===== src/rtl/eth_tx_arbiter_if.sv =====
// Handshake bundle between the Ethernet TX arbiter and its packet-builder
// channels. The slave modport is the arbiter side, the master modport is the
// side that owns the requests and builders.
interface eth_tx_arbiter_if #(
    parameter int NCH  = 4,
    parameter int SELW = 2
);
    logic [NCH-1:0]  i_req;
    logic [NCH-1:0]  i_evt;
    logic [NCH-1:0]  i_rdy;
    logic [SELW-1:0] o_sel;
    logic            o_active;
    logic [NCH-1:0]  o_start;
    logic            o_done;
    logic            o_tmo;
    logic [NCH-1:0]  o_evt_pend;

    modport slave (
        input  i_req, i_evt, i_rdy,
        output o_sel, o_active, o_start, o_done, o_tmo, o_evt_pend
    );

    modport master (
        output i_req, i_evt, i_rdy,
        input  o_sel, o_active, o_start, o_done, o_tmo, o_evt_pend
    );
endinterface


===== src/rtl/eth_tx_arbiter.sv =====
// Ethernet TX arbiter: grants one packet-builder channel at a time, waits for
// that builder to finish (rising edge of its ready), then forces GAP idle
// cycles before the next arbitration. Fixed-priority or round-robin search.
// Optional watchdog abort is enabled by defining ETH_TX_ARB_TMO_EN.
module eth_tx_arbiter #(
    parameter int NCH     = 4,
    parameter int SELW    = 2,
    parameter int RR_MODE = 0,
    parameter int GAP     = 3,
    parameter int TMO_CYC = 65535
) (
    input  logic             clk,
    input  logic             rst_n,
    eth_tx_arbiter_if.slave  bus
);

    typedef enum logic [1:0] {
        IDLE   = 2'd0,
        ACTIVE = 2'd1,
        GAPW   = 2'd2
    } arbState_t;

    // Parameter sanity checks at elaboration time
    generate
        if (NCH < 2 || NCH > 8) begin : g_badNch
            $error("eth_tx_arbiter: NCH must be in 2..8");
        end
        if (SELW != $clog2(NCH)) begin : g_badSelw
            $error("eth_tx_arbiter: SELW must equal clog2(NCH)");
        end
        if (GAP < 0 || GAP > 255) begin : g_badGap
            $error("eth_tx_arbiter: GAP must be in 0..255");
        end
        if (TMO_CYC < 1 || TMO_CYC > 16777215) begin : g_badTmo
            $error("eth_tx_arbiter: TMO_CYC must be in 1..2^24-1");
        end
    endgenerate

    logic [1:0]      r_rstSync;
    logic            w_rstN;

    logic [NCH-1:0]  r_evtCur;
    logic [NCH-1:0]  r_evtPrev;
    logic [NCH-1:0]  r_evtPend;
    logic [NCH-1:0]  w_evtSet;
    logic [NCH-1:0]  r_rdyQ;
    logic [NCH-1:0]  w_elig;

    arbState_t       r_state;
    logic [SELW-1:0] r_sel;
    logic            r_active;
    logic [NCH-1:0]  r_start;
    logic            r_done;
    logic            r_tmo;
    logic [7:0]      r_gapCnt;

    logic [SELW-1:0] w_pick;
    logic            w_done;
    logic            w_tmoHit;

    // Reset asserts immediately but releases only after two clean clock edges
    always_ff @(posedge clk or negedge rst_n) begin
        if (!rst_n) begin
            r_rstSync <= 2'b00;
        end else begin
            r_rstSync <= {r_rstSync[0], 1'b1};
        end
    end

    assign w_rstN = r_rstSync[1];

    // A pending event is a 0->1 transition seen in the two-deep event history
    assign w_evtSet = r_evtCur & ~r_evtPrev;

    // Latch event edges and keep a one-cycle-old copy of builder ready
    always_ff @(posedge clk or negedge w_rstN) begin
        if (!w_rstN) begin
            r_evtCur  <= '0;
            r_evtPrev <= '0;
            r_evtPend <= '0;
            r_rdyQ    <= '0;
        end else begin
            r_evtCur  <= bus.i_evt;
            r_evtPrev <= r_evtCur;
            r_evtPend <= w_evtSet | (r_evtPend & ~r_start);
            r_rdyQ    <= bus.i_rdy;
        end
    end

    assign w_elig = (bus.i_req | r_evtPend) & bus.i_rdy;

    // Builder completion is the rising edge of the granted channel's ready
    assign w_done = (r_state == ACTIVE) && !r_rdyQ[r_sel] && bus.i_rdy[r_sel];

    generate
        if (RR_MODE != 0) begin : g_rr
            logic [SELW-1:0] r_lastGrant;
            logic            w_found;

            // Search eligible channels starting one past the previous winner
            always_comb begin
                w_pick  = '0;
                w_found = 1'b0;
                for (int i = 0; i < NCH; i++) begin
                    if (!w_found && w_elig[(int'(r_lastGrant) + 1 + i) % NCH]) begin
                        w_found = 1'b1;
                        w_pick  = SELW'((int'(r_lastGrant) + 1 + i) % NCH);
                    end
                end
            end

            // Remember the winner of each grant so the next search starts after it
            always_ff @(posedge clk or negedge w_rstN) begin
                if (!w_rstN) begin
                    r_lastGrant <= SELW'(NCH - 1);
                end else if (r_state == IDLE && (|w_elig)) begin
                    r_lastGrant <= w_pick;
                end
            end
        end else begin : g_fixed
            // Lowest eligible index wins; scan downward so the last hit is the lowest
            always_comb begin
                w_pick = '0;
                for (int i = NCH - 1; i >= 0; i--) begin
                    if (w_elig[i]) begin
                        w_pick = SELW'(i);
                    end
                end
            end
        end
    endgenerate

`ifdef ETH_TX_ARB_TMO_EN
    logic [23:0] r_tmoCnt;

    // Count cycles spent waiting on the granted builder; zero on entry to ACTIVE
    always_ff @(posedge clk or negedge w_rstN) begin
        if (!w_rstN) begin
            r_tmoCnt <= '0;
        end else if (r_state == ACTIVE) begin
            r_tmoCnt <= r_tmoCnt + 24'd1;
        end else begin
            r_tmoCnt <= '0;
        end
    end

    assign w_tmoHit = (r_state == ACTIVE) && (r_tmoCnt == 24'(TMO_CYC - 1));
`else
    assign w_tmoHit = 1'b0;
`endif

    // Arbitration FSM with registered grant, start, done and timeout outputs
    always_ff @(posedge clk or negedge w_rstN) begin
        if (!w_rstN) begin
            r_state  <= IDLE;
            r_sel    <= '0;
            r_active <= 1'b0;
            r_start  <= '0;
            r_done   <= 1'b0;
            r_tmo    <= 1'b0;
            r_gapCnt <= '0;
        end else begin
            r_start <= '0;
            r_done  <= 1'b0;
            r_tmo   <= 1'b0;
            case (r_state)
                IDLE: begin
                    if (|w_elig) begin
                        r_state  <= ACTIVE;
                        r_sel    <= w_pick;
                        r_active <= 1'b1;
                        r_start  <= NCH'(1) << w_pick;
                    end
                end
                ACTIVE: begin
                    if (w_done || w_tmoHit) begin
                        r_active <= 1'b0;
                        r_done   <= w_done;
                        r_tmo    <= w_tmoHit & ~w_done;
                        r_gapCnt <= '0;
                        r_state  <= (GAP == 0) ? IDLE : GAPW;
                    end
                end
                GAPW: begin
                    if (r_gapCnt == 8'(GAP - 1)) begin
                        r_state <= IDLE;
                    end else begin
                        r_gapCnt <= r_gapCnt + 8'd1;
                    end
                end
                default: begin
                    r_state <= IDLE;
                end
            endcase
        end
    end

    assign bus.o_sel      = r_sel;
    assign bus.o_active   = r_active;
    assign bus.o_start    = r_start;
    assign bus.o_done     = r_done;
    assign bus.o_tmo      = r_tmo;
    assign bus.o_evt_pend = r_evtPend;

endmodule

===== src/flat_wrapper.sv =====
// flat-port wrapper written by rule: the top's interface ports become plain ports
module eth_tx_arbiter_flat 
#(
    parameter int NCH     = 4,
    parameter int SELW    = 2,
    parameter int RR_MODE = 0,
    parameter int GAP     = 3,
    parameter int TMO_CYC = 65535
)
  (clk, rst_n, bus_i_req, bus_i_evt, bus_i_rdy, bus_o_sel, bus_o_active, bus_o_start, bus_o_done, bus_o_tmo, bus_o_evt_pend);
  eth_tx_arbiter_if #(.NCH(NCH), .SELW(SELW)) bus_i ();
  input  logic clk;
  input  logic rst_n;
  input wire logic [$bits(bus_i.i_req)-1:0] bus_i_req;
  input wire logic [$bits(bus_i.i_evt)-1:0] bus_i_evt;
  input wire logic [$bits(bus_i.i_rdy)-1:0] bus_i_rdy;
  output wire logic [$bits(bus_i.o_sel)-1:0] bus_o_sel;
  output wire logic [$bits(bus_i.o_active)-1:0] bus_o_active;
  output wire logic [$bits(bus_i.o_start)-1:0] bus_o_start;
  output wire logic [$bits(bus_i.o_done)-1:0] bus_o_done;
  output wire logic [$bits(bus_i.o_tmo)-1:0] bus_o_tmo;
  output wire logic [$bits(bus_i.o_evt_pend)-1:0] bus_o_evt_pend;
  assign bus_i.i_req = bus_i_req;
  assign bus_i.i_evt = bus_i_evt;
  assign bus_i.i_rdy = bus_i_rdy;
  assign bus_o_sel = bus_i.o_sel;
  assign bus_o_active = bus_i.o_active;
  assign bus_o_start = bus_i.o_start;
  assign bus_o_done = bus_i.o_done;
  assign bus_o_tmo = bus_i.o_tmo;
  assign bus_o_evt_pend = bus_i.o_evt_pend;
  eth_tx_arbiter #(.NCH(NCH), .SELW(SELW), .RR_MODE(RR_MODE), .GAP(GAP), .TMO_CYC(TMO_CYC)) u_core (.clk(clk), .rst_n(rst_n), .bus(bus_i));
endmodule

===== config.mk =====
export PLATFORM = ihp-sg13g2
export DESIGN_NAME = eth_tx_arbiter_flat
export DESIGN_NICKNAME = d
export VERILOG_FILES = /design/src/rtl/eth_tx_arbiter_if.sv /design/src/rtl/eth_tx_arbiter.sv /design/src/flat_wrapper.sv
export SDC_FILE = /design/constraint.sdc
export NUM_CORES = 1
export LEC_CHECK = 0
export ABC_AREA = 1
export BUFFER_PORTS_ARGS = -buffer_cell sg13g2_buf_1
export CAP_MARGIN = 40
export CORE_MARGIN = 18
export CORE_UTILIZATION = 40
export CTS_BUF_LIST = sg13g2_buf_4
export DETAILED_ROUTE_END_ITERATION = 16
export PLACE_DENSITY = 0.59
export SYNTH_ARGS = -nofsm -noshare
export SYNTH_HDL_FRONTEND = slang
export SYNTH_SLANG_ARGS = --single-unit
export TNS_END_PERCENT = 20

===== constraint.sdc =====
create_clock -name clk -period 1.8 [get_ports clk]
set_input_delay 0.27 -clock clk [delete_from_list [all_inputs] [get_ports clk]]
set_output_delay 0.27 -clock clk [all_outputs]
set_load 0.03 [all_outputs]

Yosys cells after proc, flatten, opt, wreduce, memory -nomap -nowiden

Cells that the tools add are included.

Flip-flop bits (word level): 36
Word-level logic and storage cells: 61

Magnitude comparators: 1
Bitwise logic cells: 7
Shifts and indexed selects: 1
Muxes and demuxes: 22
Eq/ne operators: 7
Add/sub/neg operators: 1
Reduce and logical (&&, ||, !) cells: 11

Operators with widths:

| kind                | count |
|---|---|
| $mux 8              | 2 |
| $pmux 8 s2          | 1 |
| $mux 2              | 7 |
| $and 4x4->4         | 3 |
| $reduce_and 3->1    | 3 |
| $add 8x1->8 const B | 1 |
| $eq 8x2->1 const B  | 1 |
| $mux 4              | 2 |
| $not 4->4           | 2 |
| $or 4x4->4          | 2 |
| $mux 1              | 6 |
| $ne 2x1->1 const B  | 3 |
| $pmux 2 s3          | 1 |
| $bmux 1 s2          | 2 |
| $reduce_bool 2->1   | 2 |
| $reduce_or 4->1     | 1 |
| $shl 1x2->4 const A | 1 |
| $lt 2x3->1 const B  | 1 |
| $eq 2x1->1 const B  | 1 |
| $eq 2x2->1 const B  | 1 |
| $logic_and 1x1->1   | 2 |
| $logic_not 2->1     | 1 |
| $ne 2x2->1 const B  | 1 |
| $pmux 1 s2          | 1 |
| 2 further kinds     | 2 |

Longest topological paths before layout

Gate-level depths: netlist (run 1).

Depth after elaboration: 9
Gate-level depth with buffers: 7

Worst setup path before layout (run 1)

Ideal clock, no wire load.

Path kind: register -> register
Start: register u_core.r_sel[1], in the netlist u_core.bus.o_sel[1]
End: register u_core.r_active, in the netlist u_core.bus.o_active
Data required time: 1681 ps
Buffers on the path: 1
Library setup time: 119 ps
Arrival: 775 ps
Stages on the path, launching flop included: 6
Setup slack: 906 ps
Cells stage by stage: dfrbpq_1 -> nand3_1 -> nand3_1 -> nand3_1 -> buf_4 -> a21o_1

Cells in the longest elaborated chain, start to end: 7
Elaborated cells between the ends (all ways): 9
Those cells by class: eq/ne (1); mux (4); reduce/logical (4)

RTL lines:

| item                                  | line                  | RTL |
|---|---|---|
| start, declared                       | eth_tx_arbiter.sv:50  | `logic [SELW-1:0] r_sel;` |
| start signal, assigned                | eth_tx_arbiter.sv:170 | `r_sel <= w_pick;` |
| $bmux 1 s2                            | eth_tx_arbiter.sv:93  | `assign w_done = (r_state == ACTIVE) && !r_rdyQ[r_sel] && bus.i_rdy[r_sel];` |
| $mux 1 (not written as such)          | eth_tx_arbiter.sv:93  |  |
| $logic_not 1->1                       | eth_tx_arbiter.sv:93  |  |
| $logic_and 1x1->1                     | eth_tx_arbiter.sv:93  |  |
| $logic_and 1x1->1 (*)                 | eth_tx_arbiter.sv:93  |  |
| $ne 2x1->1 (no source line) (*)       | --                    |  |
| $reduce_and 3->1 (no source line) (*) | --                    |  |
| end signal, assigned                  | eth_tx_arbiter.sv:157 | `r_active <= 1'b0;` |
| end signal, assigned                  | eth_tx_arbiter.sv:171 | `r_active <= 1'b1;` |
| end signal, assigned                  | eth_tx_arbiter.sv:177 | `r_active <= 1'b0;` |
| end, declared                         | eth_tx_arbiter.sv:51  | `logic r_active;` |

Every way passes the cells marked *; elsewhere a longest branch is shown, timed or not. The select of a mux whose other input is x is not followed.
A chain may end at the register's enable or synchronous reset.

Worst setup path after layout (run 1)

Start: register u_core.r_gapCnt[0]
End: register u_core.r_gapCnt[2]

Cells in the longest elaborated chain, start to end: 3
Elaborated cells between the ends (all ways): 6
Those cells by class: add/sub (1); eq/ne (2); mux (2); reduce/logical (1)

RTL lines:

| item                                                  | line                                         | RTL |
|---|---|---|
| start, declared                                       | eth_tx_arbiter.sv:55                         | `logic [7:0] r_gapCnt;` |
| start signal, assigned                                | eth_tx_arbiter.sv:188                        | `r_gapCnt <= r_gapCnt + 8'd1;` |
| $add 8x1->8 / $eq 8x2->1 (equally long branches)      | eth_tx_arbiter.sv:188, eth_tx_arbiter.sv:185 |  |
| $mux 8 / $ne 2x2->1 (equally long branches)           | --                                           |  |
| $pmux 8 s2 / $reduce_and 3->1 (equally long branches) | --                                           |  |

Parallel ways exist; a longest one is shown, timed or not. The select of a mux whose other input is x is not followed.

==> results of run 1 <==
metrics by stage:
stage                     cell area (sq um)  setup WS, ps  hold WS, ps  utilization (%)  std cells
after CTS                              3100           717          116             47.3        194
after global placement                 2950           726          188             45.0        181
after global routing                   3100           642          104             47.3        194
after detailed placement               2950           712          184             45.0        181
final                                  3100           737          130             47.3        194
after floorplan                        2750           863          184                -        152
final timing paths:
path	from	endpoint	cells after the start
min in group asynchronous	rst_n	u_core.r_rstSync[0]	1
max reg2reg	u_core.r_gapCnt[0]	u_core.r_gapCnt[2]	6
max	u_core.r_gapCnt[0]	u_core.r_gapCnt[2]	6
min reg2reg	u_core.r_rstSync[0]	u_core.r_rstSync[1]	0
min	bus_i_evt[1]	u_core.r_evtCur[1]	1
max in group asynchronous	u_core.r_rstSync[1]	u_core.bus.o_evt_pend[0]	2
per-layer routing:
metal | GRT usage [%] | routed length (microns) | up-vias
Metal1 | - | - | 586
Metal2 | 11.9 | 2230 | 458
Metal3 | 6.73 | 1800 | 2
Metal4 | 0 | 33 | 0
Metal5 | 0 | 0 | -
registers in the layout (all words and copies together), names as in the netlist:
signal	flops
u_core.r_gapCnt	8
u_core.bus.o_evt_pend	4
u_core.bus.o_start	4
u_core.r_evtCur	4
u_core.r_evtPrev	4
u_core.r_rdyQ	4
u_core.bus.o_sel	2
u_core.r_rstSync	2
u_core.r_state	2
u_core.bus.o_active	1
u_core.bus.o_done	1
power breakdown:
group / switching (W) / total (W) / internal, W
clock network: 0.000178 / 0.000367 / 0.000190
registers: 0.0000974 / 0.00144 / 0.00134
logic: 0.000303 / 0.000478 / 0.000175
cell type report:
cell class,count,area [sq um]
inverters,23,131
fillers,395,3450
repair buffers,32,232
flip-flops and latches,36,1760
multi-input cells,88,809
tie cells,2,14.5
clock buffers,9,131
clock inverters,4,21.8
cells in the final DEF (no fill, tap or decap):
cell type and instances:
nand2_1 15, tiehi 1, buf_1 32, and2_1 1, nor2_1 9, buf_4 9
a21oi_1 4, or2_2 1, tielo 1, nor2b_2 1, nor3_1 1, nand3b_1 2
inv_1 24, dfrbpq_1 36, a21o_1 2, xnor2_1 1, nand2b_1 8, nand3_1 19
nand2b_2 2, nor2_2 5, o21ai_1 8, nand2_2 4, nor2b_1 4, inv_2 3
nand4_1 1
kinds of logic after synthesis:
kind of cell,after synthesis,share of synthesized area (%)
AND/OR/NAND/NOR,73,24.0
flip-flops,36,64.0
buffers and inverters,26,6.06
AO/OA/AOI/OAI,14,4.87
other,2,0.527
XOR/XNOR,1,0.527
==> flow_metrics.py, run 1 <==
metrics = {
    "sta": {
        "tightestPinTransition_ps": 216,
        "skew_ps": 4.66,
        "fin_tns_setup_ps": 0,
        "period_share_pct": 59.0,
        "rsz0062_at_grt": "no",
        "report.final.slew_viol_count": 0,
        "hold_viol_final": 0,
        "setup_viol": 0,
        "drv_fanout": 0,
        "slew_headroom_pct": 91.4,
        "layout_min_cycle_time_ps": 1060,
        "clock.fmax_mhz": 941,
    },
    "die": {
        "rows": 21,
        "initial_core_util_pct": 42.0,
        "core_region_area_sq_um": 6550,
        "fp.dieW_microns": 119,
        "die_y_microns": 119,
        "tap_cells": 0,
        "ios": 27,
        "dieArea_sq_um": 14200,
    },
    "cts": {
        "clockBufferDepth": 2,
        "hold_buffers": 0,
        "htree_levels": 3,
        "path_clk_slew_ps": 40,
        "cts_resized": 0,
        "cts_buffers": 9,
        "clock_latency_ps": 220,
        "cts_tree": "built",
        "cts_sinks": 36,
        "clock_tree.root_cell": "buf_4",
        "postCtsSetupRepairBufs": 0,
    },
    "power": {
        "p_total_w": 0.00228,
        "power_leakage_nw": 228,
        "power-per-cell-area_nw_per_um2": 735,
        "max-vdd-ir-drop_uv": 5350,
    },
    "synth": {
        "syn_avg_cell_area_sq_um": 18.1,
        "syn_area_sq_um": 2750,
        "synth_largest_area_cell": "dfrbpq_1",
        "yosysUniqueCellTypes": 25,
        "yosysWarnings": 1,
        "ys.flop_type": "dfrbpq_1",
        "yosysSeqAreaShare_pct": 64.0,
        "yosysMostFrequentCell": "dfrbpq_1",
        "yosys-top-cells-count": "36 x dfrbpq_1, 20 x inv_1, 19 x nand3_1, 15 x nand2_1, 9 x nor2_1",
        "syn_nets": 166,
        "netlist_top_cells_area": "dfrbpq_1 64%, nand3_1 6.3%, inv_1 4.0%",
        "syn_inst": 152,
        "synth_top_area_share_pct": 64.0,
        "synth_seq_cells": 36,
    },
    "global_route": {
        "grt_usage_pct": 4.50,
        "grt_max_degree": 9,
        "grt-ovfl-total": 0,
        "antenna_found_initial": 0,
        "grt_pass1_wl_mm": 6.82,
        "grt_pass1_vias": 1135,
    },
    "placed_design": {
        "post-dp-hpwl_mm": 3.15,
        "gp_congestion": 0.455,
        "portBuffers": 25,
    },
    "drt": {
        "wl_per_cell_microns": 20.9,
        "vias_per_cell": 5.39,
        "via_count": 1046,
        "drtIter0Drc": 48,
        "drc": 0,
        "drt-total-wl_mm": 4.06,
        "dr.pass1.iters": 4,
        "antenna_left": 0,
    },
    "setup_path": {
        "slowest_delay_ps": 230,
        "path_cells": "nor2_2, nand3_1, o21ai_1, buf_1, nand3_1, nand2_1",
        "critPathKind": "register to register",
        "cp_max_fo": 6,
        "crit_arrival_ps": 1160,
        "required_ps": 1900,
        "critPathTopFamily": "simple AND/OR/NAND/NOR gates",
        "crit_path_frequent_cell": "nand3_1",
        "reg2reg_slack_ps": 740,
        "startpoint_type": "register",
        "endpoint_kind": "register",
        "cp_slowest_cell": "dfrbpq_1",
        "timing.critical_path.buf_inv": 1,
    },
    "final_layout": {
        "nets": 206,
        "diodes": 0,
        "drive_above_1_share_pct": 12.9,
        "area_growth_pct": 12.6,
    },
    "hold_path": {
        "hold_path_class": "input port to register",
    },
    "flow_run": {
        "drv_cap": 0,
    },
    "status": {
        "status": "completed",
    },
}
No activity file was read; power rests on OpenSTA's default activity.
==> run 2, diff against run 1 <==
Clock period 1.8 ns to 1 ns, I/O delays scaled along.
==> flow_metrics.py, run 2 (synthesized netlist as in run 1, its figures left out) <==
metrics = {
    "sta": {
        "tightestPinTransition_ps": 223,
        "skew_ps": 3.70,
        "fin_tns_setup_ps": 0,
        "drv_fanout": 0,
        "rsz0062_at_grt": "yes",
        "report.final.slew_viol_count": 0,
        "whs_ps": 30.0,
        "clock.fmax_mhz": 1080,
        "layout_min_cycle_time_ps": 922,
        "slew_headroom_pct": 91.1,
        "setup_viol": 0,
        "hold_viol_final": 0,
        "period_share_pct": 92.2,
    },
    "placed_design": {
        "dpl_cell_area_sq_um": 2980,
        "post-dp-hpwl_mm": 3.27,
        "portBuffers": 25,
        "dpl.cell_count": 185,
        "gp_congestion": 0.454,
    },
    "setup_path": {
        "r2r_end": "u_core.bus.o_start[3]",
        "critPathKind": "register to register",
        "startpoint_type": "register",
        "required_ps": 1100,
        "r2r_cells": 5,
        "reg2reg_slack_ps": 80,
        "crit_arrival_ps": 1020,
        "r2r-start": "u_core.bus.o_evt_pend[1]",
        "endpoint_kind": "register",
        "cp_max_fo": 3,
    },
    "die": {
        "die_y_microns": 119,
        "core_region_area_sq_um": 6550,
        "tap_cells": 0,
        "dieArea_sq_um": 14200,
        "fp.dieW_microns": 119,
        "ios": 27,
        "rows": 21,
        "initial_core_util_pct": 42.0,
    },
    "final_layout": {
        "diodes": 0,
        "area_growth_pct": 16.3,
        "nets": 214,
        "nFillCells": 389,
        "largest_register_ffs": 8,
        "fin_cells": 202,
        "final_cell_mix": "34 x buf_1, 34 x dfrbpq_1, 24 x inv_1",
        "finalInstanceArea_sq_um": 3200,
        "regMostFlops": "u_core.r_gapCnt",
        "drive_above_1_share_pct": 14.4,
    },
    "global_route": {
        "grt_pass1_wl_mm": 7.14,
        "grt_usage_pct": 4.86,
        "grt_max_degree": 9,
        "grt-ovfl-total": 0,
        "antenna_found_initial": 0,
        "grt_pass1_vias": 1148,
    },
    "status": {
        "status": "completed",
    },
    "power": {
        "p_clk_share_pct": 16.0,
        "power-per-cell-area_nw_per_um2": 1300,
        "max-vdd-ir-drop_uv": 5210,
        "p_total_w": 0.00418,
        "swShare_pct": 25.7,
        "power_leakage_nw": 223,
        "power_frac_comb_pct": 22.2,
        "p_int_w": 0.00311,
        "p_switching_w": 0.00107,
        "p_seq_share_pct": 61.9,
    },
    "cts": {
        "path_clk_slew_ps": 40,
        "cts_sinks": 36,
        "clockBufferDepth": 2,
        "cts_tree": "built",
        "htree_levels": 3,
        "cts_buffers": 9,
        "clock_latency_ps": 220,
        "clock_tree.root_cell": "buf_4",
    },
    "hold_path": {
        "worstHoldEndpoint": "u_core.r_rdyQ[2]",
        "hold_start": "bus_i_rdy[2]",
        "whs_path_depth": 1,
        "hold_path_class": "input port to register",
    },
    "drt": {
        "vias_per_cell": 5.45,
        "via_count": 1100,
        "dr.pass1.iters": 4,
        "drtIter0Drc": 56,
        "antenna_left": 0,
        "drt-total-wl_mm": 4.33,
        "wl_per_cell_microns": 21.5,
        "drc": 0,
    },
    "flow_run": {
        "drv_cap": 0,
    },
}
[run 2: cell count changes in the layout (fill, tap and decap cells not counted)]
cell,before,now
buf_1,32,34
buf_2,0,2
dfrbpq_1,36,34
dfrbpq_2,0,2
dlygate4sd3_1,0,4
[run 2: stage by stage]
step / setup WS, ps / util, %
6_report: 77.8 / 48.9
5_1_grt: -13.2 / 48.9
4_1_cts: 45.0 / 48.5
3_5_place_dp: 78.0 / 45.5
3_3_place_gp: 74.2 / 45.5
2_1_floorplan: 63.1 / -
[run 2: worst max path at each step]
| stage | start | to | depth (start not counted) |
|---|---|---|---|
| 4_1_cts | u_core.r_gapCnt[0] | u_core.r_gapCnt[5] | 6 |
| 2_1_floorplan | u_core.r_rstSync[1] | u_core.bus.o_active | 0 |
| 5_1_grt | u_core.r_gapCnt[5] | u_core.r_gapCnt[1] | 6 |
| 6_report | u_core.bus.o_evt_pend[1] | u_core.bus.o_start[3] | 5 |
| 3_3_place_gp | u_core.r_gapCnt[0] | u_core.r_gapCnt[5] | 6 |
| 3_5_place_dp | u_core.r_gapCnt[0] | u_core.r_gapCnt[6] | 6 |
[run 2: cell type report]
cell class	count	area (sq um)	share of cell area, %
clock inverter	4	21.8	0.680
sequential	36	1770	55.2
multi-input combinational	88	809	25.3
clock buffer	9	131	4.08
timing repair buffer	40	330	10.3
inverter	23	131	4.08
tie	2	14.5	0.453
[run 2: power by group through the flow]
stage | registers, W | logic, W | clock network (W)
2_1_floorplan | 0.00272 | 0.000523 | 0
3_3_place_gp | 0.00259 | 0.000905 | 0
3_5_place_dp | 0.00261 | 0.000914 | 0
4_1_cts | 0.00259 | 0.000929 | 0.000700
5_1_grt | 0.00262 | 0.00105 | 0.000771
6_report | 0.00259 | 0.000927 | 0.000667
[run 2: critical path, stage by stage, from the launching register on]
cell	delay, ps
dfrbpq_1	190
o21ai_1	130
nor2b_1	160
nor2b_2	150
nand2_2	80
nor2b_1	80
[run 2: what timing repair did]
action	in CTS	in global routing
resized for setup	0	4
endpoints found under the setup margin	0	10
hold buffers	3	1
setup buffers	0	0
hold endpoints to repair	3	1
[run 2: routing by layer]
metal / wire length [microns] / GRT usage [%] / up-vias
Metal1: - / - / 605
Metal2: 2370 / 12.5 / 476
Metal3: 1870 / 7.52 / 17
Metal4: 91 / 0 / 2
Metal5: 2 / 0 / -
==> run 3, diff against run 2 <==
==> constraint.sdc (replaced) <==
create_clock -name clk -period 1 [get_ports clk]
set_input_delay 0.05 -clock clk [delete_from_list [all_inputs] [get_ports clk]]
set_output_delay 0.05 -clock clk [all_outputs]
set_load 0.03 [all_outputs]
==> flow_metrics.py, run 3 (synthesized netlist as in run 1, its figures left out) <==
metrics = {
    "drt": {
        "dr.pass1.iters": 4,
        "drc": 0,
        "drtIter0Drc": 35,
        "drt-total-wl_mm": 4.28,
        "antenna_left": 0,
        "wl_per_cell_microns": 20.8,
        "vias_per_cell": 5.27,
        "via_count": 1085,
    },
    "power": {
        "swShare_pct": 25.6,
        "max-vdd-ir-drop_uv": 33500,
        "power_leakage_nw": 220,
        "power-per-cell-area_nw_per_um2": 1280,
        "p_int_w": 0.00312,
        "power_frac_comb_pct": 22.3,
        "p_seq_share_pct": 61.8,
        "p_switching_w": 0.00107,
        "p_clk_share_pct": 15.9,
    },
    "setup_path": {
        "r2r-start": "u_core.r_gapCnt[5]",
        "endpoint_kind": "register",
        "startpoint_type": "register",
        "r2r_cells": 6,
        "required_ps": 1100,
        "r2r_end": "u_core.r_gapCnt[2]",
        "cp_max_fo": 6,
        "reg2reg_slack_ps": 60,
        "critPathKind": "register to register",
        "crit_arrival_ps": 1040,
    },
    "die": {
        "fp.dieW_microns": 119,
        "ios": 27,
        "tap_cells": 0,
        "rows": 21,
        "die_y_microns": 119,
        "dieArea_sq_um": 14200,
        "core_region_area_sq_um": 6550,
        "initial_core_util_pct": 42.0,
    },
    "sta": {
        "setup_viol": 0,
        "slew_headroom_pct": 91.1,
        "report.final.slew_viol_count": 0,
        "period_share_pct": 94.0,
        "skew_ps": 2.94,
        "rsz0062_at_grt": "yes",
        "fin_tns_setup_ps": 0,
        "clock.fmax_mhz": 1060,
        "drv_fanout": 0,
        "tightestPinTransition_ps": 222,
        "hold_viol_final": 0,
        "layout_min_cycle_time_ps": 940,
    },
    "global_route": {
        "grt_pass1_wl_mm": 6.90,
        "antenna_found_initial": 0,
        "grt_pass1_vias": 1182,
        "grt_max_degree": 9,
        "grt-ovfl-total": 0,
        "grt_usage_pct": 4.47,
    },
    "cts": {
        "cts_sinks": 36,
        "path_clk_slew_ps": 40,
        "clock_latency_ps": 210,
        "clockBufferDepth": 2,
        "clock_tree.root_cell": "buf_4",
        "postCtsSetupRepairBufs": 0,
        "htree_levels": 3,
        "cts_buffers": 9,
        "cts_tree": "built",
    },
    "flow_run": {
        "drv_cap": 0,
    },
    "status": {
        "status": "completed",
    },
    "hold_path": {
        "hold_path_class": "input port to async pin",
    },
    "placed_design": {
        "post-dp-hpwl_mm": 3.24,
        "gp_congestion": 0.455,
        "dpl.cell_count": 185,
        "portBuffers": 25,
    },
    "final_layout": {
        "area_growth_pct": 18.8,
        "post-route-util_pct": 49.9,
        "final_cell_mix": "34 x buf_1, 33 x dfrbpq_1, 24 x inv_1",
        "diodes": 0,
        "layout_commonest_cell": "buf_1",
        "nets": 218,
        "fin_cells": 206,
        "regMostFlops": "u_core.r_gapCnt",
        "drive_above_1_share_pct": 14.6,
        "largest_register_ffs": 8,
    },
}
run 3: cell types whose count changed in the layout (fill, tap and decap cells not counted):
| cell | previous run | this run |
|---|---|---|
| dfrbpq_1 | 34 | 33 |
| dfrbpq_2 | 2 | 3 |
| dlygate4sd3_1 | 4 | 8 |
run 3: layout make-up:
cell class              instances  area [sq um]
clock inverters                 4          21.8
flip-flops and latches         36          1770
fillers                       380          3280
inverters                      23           131
multi-input cells              88           809
tie cells                       2          14.5
clock buffers                   9           131
repair buffers                 44           396
run 3: what timing repair did:
action | in CTS | in global routing
resized for setup | 0 | 5
hold buffers | 8 | 0
endpoints found under the setup margin | 0 | 7
hold endpoints to repair | 8 | 0
run 3: worst max-delay path by stage:
stage                        startpoint                  end  slack (ps)  depth (start not counted)
floorplan           u_core.r_rstSync[1]  u_core.bus.o_active          60                          0
global placement    u_core.bus.o_sel[1]   u_core.r_gapCnt[1]          90                          8
detailed placement   u_core.r_gapCnt[5]   u_core.r_gapCnt[2]          50                          6
CTS                  u_core.r_gapCnt[5]   u_core.r_gapCnt[2]          30                          6
global route         u_core.r_gapCnt[5]   u_core.r_gapCnt[2]          -2                          6
finish               u_core.r_gapCnt[5]   u_core.r_gapCnt[2]          60                          6
run 3: layer usage:
metal   wire [microns]  part of all wire (%)  up-vias  track usage (%)
Metal3            1800                    42        6             7.06
Metal5               0                     0        -                0
Metal2            2470                    58      469             11.4
Metal4               7                  0.16        0                0
Metal1               -                     -      610                -
run 3: critical path, cell delays in order (launching register included):
cell	delay (ps)
dfrbpq_1	220
nor2_2	60
nand3b_1	120
o21ai_1	130
buf_2	140
nand3_1	110
nand2_1	50
run 3: per-stage QoR:
stage	total power, W	setup slack, ps	area [sq um]	hold slack [ps]
2_1_floorplan	0.00325	63.1	2750	82.2
3_3_place_gp	0.00349	93.0	2980	133
3_5_place_dp	0.00352	45.3	2980	134
4_1_cts	0.00421	25.4	3260	12.8
5_1_grt	0.00441	-2.31	3270	0.964
6_report	0.00419	60.4	3270	23.5
run 3: power by group through the flow:
stage,Clock [W],Combinational (W),Sequential (W)
CTS,0.000691,0.000939,0.00258
global route,0.000750,0.00104,0.00262
floorplan,0,0.000523,0.00272
detailed placement,0,0.000916,0.00260
finish,0.000666,0.000936,0.00259
global placement,0,0.000896,0.00259
